File: src/rtl/cpu_types_pkg.sv
// Shared CPU types for the memory-stage sequencer.
// Contents:
//   CPU_WORD_W / CPU_LINK_LSB - default data width and the link-compare granularity
//   word_t                    - machine word
//   memctl_state_t            - memory-stage sequencer states
package cpu_types_pkg;

  localparam int CPU_WORD_W   = 32;
  localparam int CPU_LINK_LSB = 2;

  typedef logic [CPU_WORD_W-1:0] word_t;

  typedef enum logic [1:0] {
    RUN    = 2'd0,
    DDONE  = 2'd1,
    HALTED = 2'd2
  } memctl_state_t;

endpackage

File: src/rtl/llsc_link.sv
// LL/SC link register.
// Ports:
//   clk_i, rst_ni   - clock, asynchronous active-low reset
//   set_i           - LL completes this cycle; link_addr takes set_addr_i
//   clr_i           - SC or matching plain store completes this cycle
//   set_addr_i      - address recorded by an LL
//   cmp_addr_i      - address compared against the link (the current EX/M address)
//   snoop_inv_i     - coherence invalidate strobe
//   snoop_addr_i    - invalidated address
//   link_valid_o    - link currently held
//   addr_match_o    - link_addr and cmp_addr_i name the same word
module llsc_link
  import cpu_types_pkg::*;
#(
  parameter int WORD_W   = CPU_WORD_W,
  parameter int LINK_LSB = CPU_LINK_LSB
) (
  input  logic              clk_i,
  input  logic              rst_ni,
  input  logic              set_i,
  input  logic              clr_i,
  input  logic [WORD_W-1:0] set_addr_i,
  input  logic [WORD_W-1:0] cmp_addr_i,
  input  logic              snoop_inv_i,
  input  logic [WORD_W-1:0] snoop_addr_i,
  output logic              link_valid_o,
  output logic              addr_match_o
);

  logic              link_valid_q, link_valid_d;
  logic [WORD_W-1:0] link_addr_q, link_addr_d;
  logic              snoop_hit_old_s;
  logic              snoop_hit_new_s;

  // Word-granular compares; the low LINK_LSB bits never distinguish a link.
  assign addr_match_o    = (link_addr_q[WORD_W-1:LINK_LSB] == cmp_addr_i[WORD_W-1:LINK_LSB]);
  assign snoop_hit_old_s = snoop_inv_i &
                           (snoop_addr_i[WORD_W-1:LINK_LSB] == link_addr_q[WORD_W-1:LINK_LSB]);
  assign snoop_hit_new_s = snoop_inv_i &
                           (snoop_addr_i[WORD_W-1:LINK_LSB] == set_addr_i[WORD_W-1:LINK_LSB]);
  assign link_valid_o    = link_valid_q;

  // Next link state: an LL overrides the old link, but a snoop to the new
  // address in the same cycle still kills it; clears then snoops otherwise.
  always_comb begin
    link_valid_d = link_valid_q;
    link_addr_d  = link_addr_q;
    if (set_i) begin
      link_valid_d = ~snoop_hit_new_s;
      link_addr_d  = set_addr_i;
    end else if (clr_i) begin
      link_valid_d = 1'b0;
    end else if (snoop_hit_old_s) begin
      link_valid_d = 1'b0;
    end else begin
      link_valid_d = link_valid_q;
    end
  end

  // Link register flops.
  always_ff @(posedge clk_i or negedge rst_ni) begin
    if (!rst_ni) begin
      link_valid_q <= 1'b0;
      link_addr_q  <= '0;
    end else begin
      link_valid_q <= link_valid_d;
      link_addr_q  <= link_addr_d;
    end
  end

endmodule

File: src/rtl/mem_stage_ctrl_chk.sv
// Protocol checker for the memory-stage sequencer inputs.
// Ports:
//   clk_i, rst_ni - clock, asynchronous active-low reset
//   dren_i        - latched load request
//   dwen_i        - latched store request
module mem_stage_ctrl_chk (
  input logic clk_i,
  input logic rst_ni,
  input logic dren_i,
  input logic dwen_i
);

  // A latched instruction is never both a load and a store.
  a_no_rw : assert property (@(posedge clk_i) disable iff (!rst_ni) !(dren_i && dwen_i))
    else $error("mem_stage_ctrl: m_dREN and m_dWEN both set");

endmodule

File: src/rtl/mem_stage_ctrl.sv
// Memory-stage sequencer behind the EX/M latch.
// Issues dcache requests from the latched EX/M fields, produces the global
// advance (pipe_en), holds a finished access until the icache also hits,
// handles HALT and owns the LL/SC link.
// Ports:
//   CLK, nRST                 - clock, asynchronous active-low reset
//   ihit, dhit                - icache hit, dcache hit/ack
//   m_dREN, m_dWEN, m_datomic - latched load / store / atomic (LL, SC)
//   m_addr, m_halt            - latched data address, latched HALT
//   flush_req                 - hazard unit EX/M flush request
//   dmemload                  - dcache read data
//   snoop_inv, snoop_addr     - coherence invalidate strobe and address
//   dmemREN, dmemWEN, dmemaddr- dcache request
//   m_load, sc_result         - load data and SC result toward M/WB
//   pipe_en, exm_flush        - pipeline advance, EX/M clear on advance
//   halt_out                  - sticky halt
module mem_stage_ctrl
  import cpu_types_pkg::*;
#(
  parameter int WORD_W   = CPU_WORD_W,
  parameter int LINK_LSB = CPU_LINK_LSB
) (
  input  logic              CLK,
  input  logic              nRST,
  input  logic              ihit,
  input  logic              dhit,
  input  logic              m_dREN,
  input  logic              m_dWEN,
  input  logic              m_datomic,
  input  logic [WORD_W-1:0] m_addr,
  input  logic              m_halt,
  input  logic              flush_req,
  input  logic [WORD_W-1:0] dmemload,
  input  logic              snoop_inv,
  input  logic [WORD_W-1:0] snoop_addr,
  output logic              dmemREN,
  output logic              dmemWEN,
  output logic [WORD_W-1:0] dmemaddr,
  output logic [WORD_W-1:0] m_load,
  output logic [WORD_W-1:0] sc_result,
  output logic              pipe_en,
  output logic              exm_flush,
  output logic              halt_out
);

  memctl_state_t     state_q, state_d;
  logic [WORD_W-1:0] held_load_q, held_load_d;
  logic              held_sc_q, held_sc_d;
  logic              halt_q, halt_d;

  logic              link_valid_s;
  logic              addr_match_s;
  logic              sc_ok_s;
  logic              sc_fail_s;
  logic              mem_req_s;
  logic              in_run_s;
  logic              link_set_s;
  logic              link_clr_s;

  assign sc_ok_s   = m_dWEN & m_datomic & link_valid_s & addr_match_s;
  assign sc_fail_s = m_dWEN & m_datomic & ~sc_ok_s;
  // A failing SC never reaches the dcache, so it does not wait for dhit.
  assign mem_req_s = m_dREN | (m_dWEN & ~sc_fail_s);
  assign in_run_s  = (state_q == RUN);
  assign dmemaddr  = m_addr;
  assign halt_out  = halt_q;

  // Link events happen only where the access completes in RUN. A failing SC
  // completes when the pipe advances; reads win if both requests are set.
  assign link_set_s = in_run_s & dhit & m_dREN & m_datomic;
  assign link_clr_s = in_run_s & ~m_dREN & m_dWEN &
                      (m_datomic ? (sc_ok_s ? dhit : pipe_en)
                                 : (dhit & link_valid_s & addr_match_s));

  llsc_link #(
    .WORD_W   (WORD_W),
    .LINK_LSB (LINK_LSB)
  ) u_link (
    .clk_i        (CLK),
    .rst_ni       (nRST),
    .set_i        (link_set_s),
    .clr_i        (link_clr_s),
    .set_addr_i   (m_addr),
    .cmp_addr_i   (m_addr),
    .snoop_inv_i  (snoop_inv),
    .snoop_addr_i (snoop_addr),
    .link_valid_o (link_valid_s),
    .addr_match_o (addr_match_s)
  );

  mem_stage_ctrl_chk u_chk (
    .clk_i  (CLK),
    .rst_ni (nRST),
    .dren_i (m_dREN),
    .dwen_i (m_dWEN)
  );

  // State register with held load data / SC result and sticky halt.
  always_ff @(posedge CLK or negedge nRST) begin
    if (!nRST) begin
      state_q     <= RUN;
      held_load_q <= '0;
      held_sc_q   <= 1'b0;
      halt_q      <= 1'b0;
    end else begin
      state_q     <= state_d;
      held_load_q <= held_load_d;
      held_sc_q   <= held_sc_d;
      halt_q      <= halt_d;
    end
  end

  // Next-state logic; the SC outcome is frozen on the dhit cycle.
  always_comb begin
    state_d     = state_q;
    held_load_d = held_load_q;
    held_sc_d   = held_sc_q;
    halt_d      = halt_q;
    case (state_q)
      RUN: begin
        if (mem_req_s & dhit & ~ihit) begin
          state_d     = DDONE;
          held_load_d = dmemload;
          held_sc_d   = sc_ok_s;
        end else if (m_halt & ~mem_req_s & ihit) begin
          state_d = HALTED;
          halt_d  = 1'b1;
        end else begin
          state_d = RUN;
        end
      end
      DDONE: begin
        if (ihit) begin
          state_d = RUN;
        end else begin
          state_d = DDONE;
        end
      end
      HALTED: begin
        state_d = HALTED;
      end
      default: begin
        state_d = RUN;
      end
    endcase
  end

  // Output decode; everything except dmemaddr is forced low during reset.
  always_comb begin
    dmemREN   = 1'b0;
    dmemWEN   = 1'b0;
    m_load    = '0;
    sc_result = '0;
    pipe_en   = 1'b0;
    if (nRST) begin
      case (state_q)
        RUN: begin
          dmemREN   = m_dREN;
          dmemWEN   = m_dWEN & ~sc_fail_s;
          m_load    = dmemload;
          sc_result = {{(WORD_W-1){1'b0}}, sc_ok_s};
          pipe_en   = ihit & (~mem_req_s | dhit);
        end
        DDONE: begin
          m_load    = held_load_q;
          sc_result = {{(WORD_W-1){1'b0}}, held_sc_q};
          pipe_en   = ihit;
        end
        HALTED: begin
          pipe_en = 1'b0;
        end
        default: begin
          pipe_en = 1'b0;
        end
      endcase
    end else begin
      pipe_en = 1'b0;
    end
    exm_flush = flush_req & pipe_en;
  end

endmodule

File: config.mk
export PLATFORM = ihp-sg13g2
export DESIGN_NAME = mem_stage_ctrl
export DESIGN_NICKNAME = d
export VERILOG_FILES = /design/src/rtl/cpu_types_pkg.sv /design/src/rtl/llsc_link.sv /design/src/rtl/mem_stage_ctrl_chk.sv /design/src/rtl/mem_stage_ctrl.sv
export SDC_FILE = /design/constraint.sdc
export NUM_CORES = 1
export LEC_CHECK = 0
export ABC_AREA = 1
export BUFFER_PORTS_ARGS = -buffer_cell sg13g2_buf_2
export CAP_MARGIN = 25
export CORE_UTILIZATION = 35
export CTS_CLUSTER_SIZE = 8
export DETAILED_ROUTE_END_ITERATION = 10
export PLACE_DENSITY_LB_ADDON = 0.15
export SETUP_SLACK_MARGIN = 0.02
export SYNTH_ARGS = -nofsm -noshare
export SYNTH_HDL_FRONTEND = slang
export SYNTH_SLANG_ARGS = --single-unit
File: constraint.sdc
create_clock -name CLK -period 1.75 [get_ports CLK]
set_input_delay 0.2625 -clock CLK [delete_from_list [all_inputs] [get_ports CLK]]
set_output_delay 0.2625 -clock CLK [all_outputs]
set_load 0.01 [all_outputs]
==> run metrics, run 1 <==
# Taps=0; Vias=4916; Syn Area/Cell=12.24 µm²; worst hold path type=in2reg; RSZ-0062 raised after global routing=true; Max FO, Critical Path=4; hold_ws=around 130 ps; P_leak=0.8923 µW; Place WS=18.93 ps; Cell Chain, Critical Path=buf_2, o21ai_1, nor3_1, nand2_1, nor2b_2, nand2b_1, nor3_2, inv_2, o21ai_1, buf_2; fin area=~11000 µm²; clock sinks=between 60 and 70; ratio of cells with drive above 1 in the final layout=0.2733; placed cell areas=10300 µm²; CTS root buf=buf_8; num rows=41; biggest cell delay along the critical path=210 ps; Synth area leader=dfrbpq_1; min-delay src=ihit; DPL Wire Length=19920 µm; vias in the first global route=5126; Total Neg Setup Slack=0 ps; setup slack, reg-to-reg=between 200 and 250 ps; total power draw=7391 µW; DR DRC count=0; largest cells by area after synthesis=dfrbpq_1 (37%), nand2_1 (11%), o21ai_1 (9.7%); most common library cells after synthesis=nand2_1 (138), o21ai_1 (96), nor2_1 (94), inv_1 (89), buf_1 (72); Die X-Extent=194.8 µm; top-count cell post-synth=nand2_1; die area=37940 µm²; library cells used by synthesis=30; max-fanout violation count=1; routed wire length=23680 µm; wl on Metal2=11470 µm; Post-synth top flop=dfrbpq_1; Placeable Area=~25000 µm²; clk slew on worst S/H paths=30 ps; total global routing track utilization=0.08138; Setup Crit Path Kind=reg2out; n_diodes=0; P per Cell Area=about 660 nW/µm²; Seq/Total Area, Yosys=0.3674; CTS buffer count=17; Iter 0 DRT Violations=229; WP buf/inv=3; Worst R2R Start=u_link.link_addr_q[8]; Mapped Cells=730; worst r2r path cells=13; Peak Freq=594.4 MHz; Tcrit/Tclk final=0.9614; Metal3 Wirelength=11850 µm; Hold EP=state_q[0]; post-route ant nets=0; arrival time of the worst setup path=1420 ps; Final Hold Fails=0; total grt overflow=0; Setup crit end kind=primary output; relative slew slack=0.8985; Max-Cap Viols=0; worst r2r dst=held_load_q[21]; IO Port Bufs=169; First-pass DRT Iterations=4; yosys warns=1; largest net degree at the start of global routing=17; CP max stage cell=dfrbpq_1; # IOs=207; CTS Buffer Depth=2; clk_skew=13.41 ps; crit start category=flip-flop; final slew viol count=0; Slew @ Worst Pin=254.5 ps; min setup slack post-route=slightly below 70 ps; total length of routed Metal4 wires=349 µm; Post-Syn Area=around 8900 µm²; Min Clock Period, post-route=around 1700 ps; nets@finish=1028; H-tree depth=4; Hold Crit Depth=2; Syn-to-layout area delta=26.26%; peak supply drop=17.41 mV; first-pass GRT wire length=34780 µm; Largest delay share family, worst path=simple AND/OR/NAND/NOR gates; Die H=about 190 µm; initial antenna violation count=0; wire per inst=25.38 µm; Starting Density=0.3617; #FFs+latches synth=67; failing checks=max-fanout violations; Req. time, crit path=1490 ps; Worst-Skew Late Latency=300 ps; CTS tree=built; number of setup violations in the final report=0; RD Place Congestion=0.5691; Vias/cell=approximately 5.3; Yosys top cell area share=0.3674; status=finished, violations left
## timing repair
action | 4_1_cts | 5_1_grt
cloned | 0 | 0
gates resized for setup | 5 | 27
hold buffers | 0 | 0
pin swaps | 4 | 11
endpoints found under the setup margin | 3 | 38
setup buffers | 2 | 6
## metal layers
layer / track usage / share of wire / vias up
Metal1: - / - / 2664
Metal2: 0.1774 / 0.48 / 2174
Metal3: 0.1488 / 0.50 / 74
Metal4: 0.001738 / 0.015 / 4
Metal5: 0 / 0.00038 / -
## worst max-delay path by stage
stage | startpoint | to | cells past startpoint
3_5_place_dp | m_addr[17] | held_load_q[23] | 15
2_1_floorplan | m_addr[9] | held_load_q[10] | 16
5_1_grt | u_link.link_addr_q[11] | sc_result[0] | 8
4_1_cts | u_link.link_addr_q[23] | sc_result[0] | 10
6_report | u_link.link_addr_q[28] | sc_result[0] | 10
3_3_place_gp | m_addr[22] | held_load_q[21] | 16
## cell families after synthesis
family	after synthesis	synth area share
muxes	4	0.008124
AOI/OAI and AO/OA	130	0.1380
other	1	0.0008124
buffers and inverters	189	0.1613
and+or+nand+nor	304	0.2675
xor gates and xnor gates	35	0.05687
DFF	67	0.3674
## state kept, by name, summed over array words and instances (netlist names)
| name | cells |
|---|---|
| held_load_q | 32 |
| halt_out | 1 |
| held_sc_q | 1 |
| u_link.link_addr_q | 30 |
| u_link.link_valid_o | 1 |
| state_q | 2 |
## cells in the final DEF (no fill, tap or decap), types with 11 or more instances in the layout
cell,Yosys,routed
xor2_1,11,11
a21oi_1,12,12
dfrbpq_1,67,57
inv_2,12,13
xnor2_1,24,24
nor2_2,3,14
inv_1,89,101
tielo,1,31
o21ai_1,96,96
buf_16,4,16
buf_2,3,179
nor2_1,94,83
a22oi_1,18,18
nand4_1,11,11
nand2_1,138,133
buf_1,72,42
nand2b_1,13,13
## report_power, final
group | switching [µW] | internal, µW | total [µW]
clock | 585 | 1390 | 1970
combinational | 1120 | 864 | 1990
sequential | 366 | 3060 | 3430
## layout make-up
class                      instances  area, µm²
fill                            1593      13420
multi-input combinational        473       4280
sequential                        67       3300
timing repair buffer             228       2048
clock buffer                      17      749.3
inverter                         104      606.0
tie                               31      225.0
clock inverter                    13      70.76
## metrics by stage
step,util,cells
5_1_grt,0.4567,933
6_report,0.4567,933
3_5_place_dp,0.4170,895
4_1_cts,0.4517,927
2_1_floorplan,-,760
3_3_place_gp,0.4170,895
Note: power is estimated with default switching activity, not from simulation.
==> run 2: changes to the inputs <==
- CORE_ASPECT_RATIO: default -> 0.7
==> run metrics, run 2 (synthesis gave the netlist of run 1 again) <==
CTS Buffer Depth=2 (unchanged); placed cell areas=10240 µm² (-0.55%); Iter 0 DRT Violations=252 (+10%); Slew @ Worst Pin=301.0 ps (+46.59 ps); First-pass DRT Iterations=4 (unchanged); Post-Layout Cell Count=985 (+5.6%); relative slew slack=0.8799 (-0.01858); largest net degree at the start of global routing=17 (unchanged); post-route ant nets=0 (unchanged); Vias=5248 (+6.8%); total global routing track utilization=0.08976 (+0.008374); CTS tree=built; Placeable Area=24490 µm² (-0.84%); IO Port Bufs=169 (unchanged); min setup slack post-route=-124.5 ps (-192.0 ps); CTS buffer count=17 (unchanged); die area=38110 µm² (+0.47%); hold_ws=140.0 ps (+5.384 ps); num rows=34 (-17%); Setup crit end kind=flip-flop; Internal=5436 µW (+2.2%); Syn-to-layout area delta=31.64%; Largest regs=held_load_q (32), u_link.link_addr_q (30), state_q (2); final slew viol count=0 (unchanged); DPL Wire Length=21890 µm (+9.9%); nets@finish=1080 (+5.1%); vias in the first global route=5543 (+8.1%); Tcrit/Tclk final=1.071 (+0.1097); DR DRC count=0 (unchanged); placed cells=895 (unchanged); Post-CTS Hold Fix Bufs=0 (unchanged); RSZ-0062 raised after global routing=true; Flop pwr share=0.449 (-0.015); combinational share of power=0.292 (+0.023); # IOs=207 (unchanged); arrival time of the worst setup path=2040 ps (+620 ps); Top reg by flops=held_load_q; fin area=11760 µm² (+4.3%); Setup Crit Path Kind=reg2reg; P_sw=2228 µW (+7.4%); max FFs per register=32 (unchanged); P_leak=0.8539 µW (-4.3%); sw frac=0.2907 (+0.01012); failing checks=max-fanout violations, negative setup slack; n_diodes=0 (unchanged); H-tree depth=4 (unchanged); clock sinks=67 (unchanged); peak supply drop=13.64 mV (-22%); Starting Density=0.3648 (+0.003055); Req. time, crit path=1920 ps (+430 ps); Final Hold Fails=0 (unchanged); crit start category=flip-flop; fill count=1555 (-2.4%); Die X-Extent=226.0 µm (+16%); clk_skew=6.318 ps (-7.094 ps); routed wire length=26570 µm (+12%); CTS root buf=buf_8; ratio of cells with drive above 1 in the final layout=0.2751 (+0.001815); number of setup violations in the final report=1 (+1); total grt overflow=0 (unchanged); Min Clock Period, post-route=1875 ps (+192.0 ps); Die H=168.7 µm (-13%); Max FO, Critical Path=4 (unchanged); Vias/cell=5.328 (+1.1%); initial antenna violation count=0 (unchanged); status=finished, violations left; worst hold path type=in2reg; # Taps=0 (unchanged); Max-Cap Viols=0 (unchanged); most frequent cells in the layout=buf_2 (183), nand2_1 (129), inv_1 (100); Worst-Skew Late Latency=290 ps (about the same); wire per inst=26.98 µm (+6.3%); RD Place Congestion=0.5496 (-3.4%); clk slew on worst S/H paths=30 ps (about the same); Peak Freq=533.5 MHz (-10%); Clock power frac=0.259 (-0.008); P per Cell Area=651.7 nW/µm² (-0.53%); most common library cell in the layout ignoring fill and taps=buf_2; max-fanout violation count=1 (unchanged); first-pass GRT wire length=39010 µm (+12%)
==> run 2: timing repair <==
item,CTS,global route
resized for setup,27,39
endpoints found under the setup margin,15,55
setup buffers,30,38
pin swaps,16,15
endpoints found under the hold margin,0,0
==> run 2: final timing paths <==
path                       cells after the start                   start                      to  slack (ps)
max                                           23  u_link.link_addr_q[19]  u_link.link_addr_q[19]        -120
min                                            2                    ihit              state_q[0]         140
max reg2reg                                   23  u_link.link_addr_q[19]  u_link.link_addr_q[19]        -120
min reg2reg                                    1                halt_out                halt_out         280
max in group asynchronous                      5                    nRST         held_load_q[29]         660
min in group asynchronous                      1                    nRST  u_link.link_addr_q[31]         210
==> run 2: worst max-delay path, stage by stage, from the launching register on <==
cell	delay [ps]
dfrbpq_2	200
buf_1	80
buf_1	60
buf_1	70
buf_1	70
buf_1	70
buf_1	70
buf_1	70
buf_1	80
buf_1	60
buf_1	70
buf_1	70
buf_1	60
buf_1	60
buf_1	60
buf_1	60
buf_1	60
buf_1	70
buf_1	80
buf_1	70
buf_1	80
buf_1	80
nor2_1	40
a21oi_1	60
==> run 2: power by group through the flow <==
stage	Sequential [µW]	Combinational (µW)	Clock, µW
final	3440	2240	1990
after global routing	3500	2490	2100
after CTS	3430	1990	2020
after detailed placement	3420	1900	0
after global placement	3410	1880	0
after floorplan	3300	1340	0
==> run 2: final cells by class <==
class,instances,area (µm²),area share
Clock buffer,17,749.3,0.06372
Clock inverter,13,70.76,0.006017
Inverter,104,607.8,0.05168
Multi-Input combinational cell,473,4309,0.3664
Sequential cell,67,3302,0.2808
Tie cell,31,225.0,0.01913
Timing Repair Buffer,280,2497,0.2123
==> run 2: through the flow <==
step | setup WS, ps | TNS [ps] | total power (µW) | util
floorplan | 441.1 | 0 | 4646 | -
global placement | 76.27 | 0 | 5289 | 0.4179
detailed placement | -50.73 | -185.5 | 5329 | 0.4182
CTS | -11.91 | -11.91 | 7452 | 0.4641
global route | -220.5 | -1056 | 8090 | 0.4802
finish | -124.5 | -124.5 | 7664 | 0.4802
==> run 2: metal layers <==
metal	GRT usage	routed length, µm
Metal5	0	21
Metal4	0.0002320	540
Metal3	0.1627	12900
Metal2	0.1992	13100
==> run 3: changes to the inputs <==
--- a/config.mk
+++ b/config.mk
@@ -15,4 +15,5 @@
 export PLACE_DENSITY_LB_ADDON = 0.15
 export SETUP_SLACK_MARGIN = 0.02
+export SKIP_CTS_REPAIR_TIMING = 1
 export SYNTH_ARGS = -nofsm -noshare
 export SYNTH_HDL_FRONTEND = slang
==> constraint.sdc (replaced) <==
create_clock -name CLK -period 1.75 [get_ports CLK]
set_input_delay 0.175 -clock CLK [delete_from_list [all_inputs] [get_ports CLK]]
set_output_delay 0.175 -clock CLK [all_outputs]
set_load 0.01 [all_outputs]
==> run metrics, run 3 (synthesis gave the netlist of run 1 again) <==
Hold EP=state_q[0]; relative slew slack=0.8310 (-0.04891); First-pass DRT Iterations=4 (unchanged); fin util=0.4585 (-0.02171); most common library cell in the layout ignoring fill and taps=buf_2; failing checks=max-fanout violations; Tcrit/Tclk final=0.9431 (-0.1280); status=finished, violations left; Die X-Extent=226.0 µm (unchanged); worst r2r dst=held_load_q[4]; Post-Layout Cell Count=927 (-5.9%); Largest regs=held_load_q (32), u_link.link_addr_q (30), state_q (2); Vias/cell=5.315 (-0.24%); Cell Chain, Critical Path=xnor2_1, nand4_1, nand2b_1, nand2b_1, nor3_2, inv_2, o21ai_1, buf_2; CTS Buffer Depth=2 (unchanged); largest net degree at the start of global routing=17 (unchanged); CTS root buf=buf_8; IO Port Bufs=169 (unchanged); total grt overflow=0 (unchanged); CP most frequent cell=nand2b_1; final slew viol count=0 (unchanged); Placeable Area=24490 µm² (unchanged); total length of routed Metal4 wires=208 µm (-61%); # IOs=207 (unchanged); clock sinks=67 (unchanged); DR DRC count=0 (unchanged); routed wire length=25400 µm (-4.4%); CP max stage cell=dfrbpq_2; Setup crit end kind=primary output; hold_ws=53.50 ps (-86.50 ps); fin area=11230 µm² (-4.5%); number of setup violations in the final report=0 (-1); ratio of cells with drive above 1 in the final layout=0.2816 (+0.006426); Starting Density=0.3648 (unchanged); total power draw=7461 µW (-2.7%); Final Hold Fails=0 (unchanged); # Taps=0 (unchanged); P per Cell Area=664.4 nW/µm² (+2.0%); first-pass GRT wire length=38100 µm (-2.3%); Worst R2R Start=u_link.link_addr_q[31]; RSZ-0062 raised after global routing=true; Max FO, Critical Path=3 (-1); min-delay src=ihit; Peak Freq=605.9 MHz (+14%); placed cells=892 (-0.34%); initial antenna violation count=0 (unchanged); Vias=4927 (-6.1%); Req. time, crit path=1570 ps (-350 ps); Metal3 Wirelength=12420 µm (-3.8%); Top reg by flops=held_load_q; clk slew on worst S/H paths=30 ps (about the same); most frequent cells in the layout=buf_2 (176), nand2_1 (133), inv_1 (100); RD Place Congestion=0.5485 (-0.20%); fill count=1578 (+1.5%); H-tree depth=4 (unchanged); Hold Crit Depth=2 (unchanged); total global routing track utilization=0.08846 (-0.001295); clk_skew=8.101 ps (+1.783 ps); nets@finish=1022 (-5.4%); CTS buffer count=17 (unchanged); CTS tree=built; wl on Metal2=12780 µm (-2.5%); CP startpoint=u_link.link_addr_q[15]; setup slack, reg-to-reg=170 ps (+290 ps); worst r2r path cells=14 (-39%); Min Clock Period, post-route=1650 ps (-224.0 ps); crit start category=flip-flop; vias in the first global route=5417 (-2.3%); Syn-to-layout area delta=25.69%; WP buf/inv=2 (-90%); Setup Crit Path Kind=reg2out; max-fanout violation count=1 (unchanged); Iter 0 DRT Violations=189 (-25%); Worst-Skew Late Latency=290 ps (about the same); arrival time of the worst setup path=1480 ps (-560 ps); Largest delay share family, worst path=simple AND/OR/NAND/NOR gates; biggest cell delay along the critical path=190 ps (about the same); peak supply drop=11.08 mV (-19%); num rows=34 (unchanged); wire per inst=27.40 µm (+1.6%); Die H=168.7 µm (unchanged); n_diodes=0 (unchanged); Slew @ Worst Pin=423.7 ps (+122.6 ps); Max-Cap Viols=0 (unchanged); max FFs per register=32 (unchanged); die area=38110 µm² (unchanged); worst hold path type=in2reg; placed cell areas=10220 µm² (-0.18%); DPL Wire Length=21540 µm (-1.6%); post-route ant nets=0 (unchanged); P_leak=0.8787 µW (+2.9%)
[run 3: power breakdown]
group	switching, µW	internal, µW
combinational	1180	844
clock	601	1390
sequential	370	3080
[run 3: layout make-up]
type | instances | area [µm²] | area share
Clock buffer | 17 | 749.3 | 0.06673
Inverter | 104 | 611.5 | 0.05445
Tie cell | 31 | 225.0 | 0.02004
Timing Repair Buffer | 222 | 1952 | 0.1739
Clock inverter | 13 | 70.76 | 0.006302
Multi-Input combinational cell | 473 | 4309 | 0.3837
Sequential cell | 67 | 3311 | 0.2949
[run 3: worst max path at each step]
| stage | to | slack (ps) | cells past startpoint |
|---|---|---|---|
| global placement | held_load_q[4] | 160 | 16 |
| detailed placement | held_load_q[4] | 110 | 16 |
| CTS | sc_result[0] | -80 | 11 |
| finish | sc_result[0] | 100 | 8 |
| global route | sc_result[0] | -30 | 11 |
| floorplan | held_load_q[10] | 470 | 15 |
[run 3: worst reg2reg max path, stage delays in order (launching register included)]
cell,delay (ps)
dfrbpq_2,200
xnor2_1,130
buf_2,130
nand2_1,80
nor2_2,60
nand2_2,70
nor2_2,60
nand2_2,50
nand2_2,40
nand2_2,50
nand2_2,50
nand4_1,120
buf_2,130
buf_1,150
o21ai_1,110
[run 3: through the flow]
stage	worst slack (ps)	TNS, ps
2_1_floorplan	471.1	0
3_3_place_gp	163.5	0
3_5_place_dp	110.2	0
4_1_cts	-82.57	-82.57
5_1_grt	-30.52	-42.79
6_report	99.52	0
[run 3: layer usage]
metal	global-route usage	part of all wire
Metal2	0.1976	0.50
Metal4	0	0.0082
Metal3	0.1595	0.49
Metal5	0	0
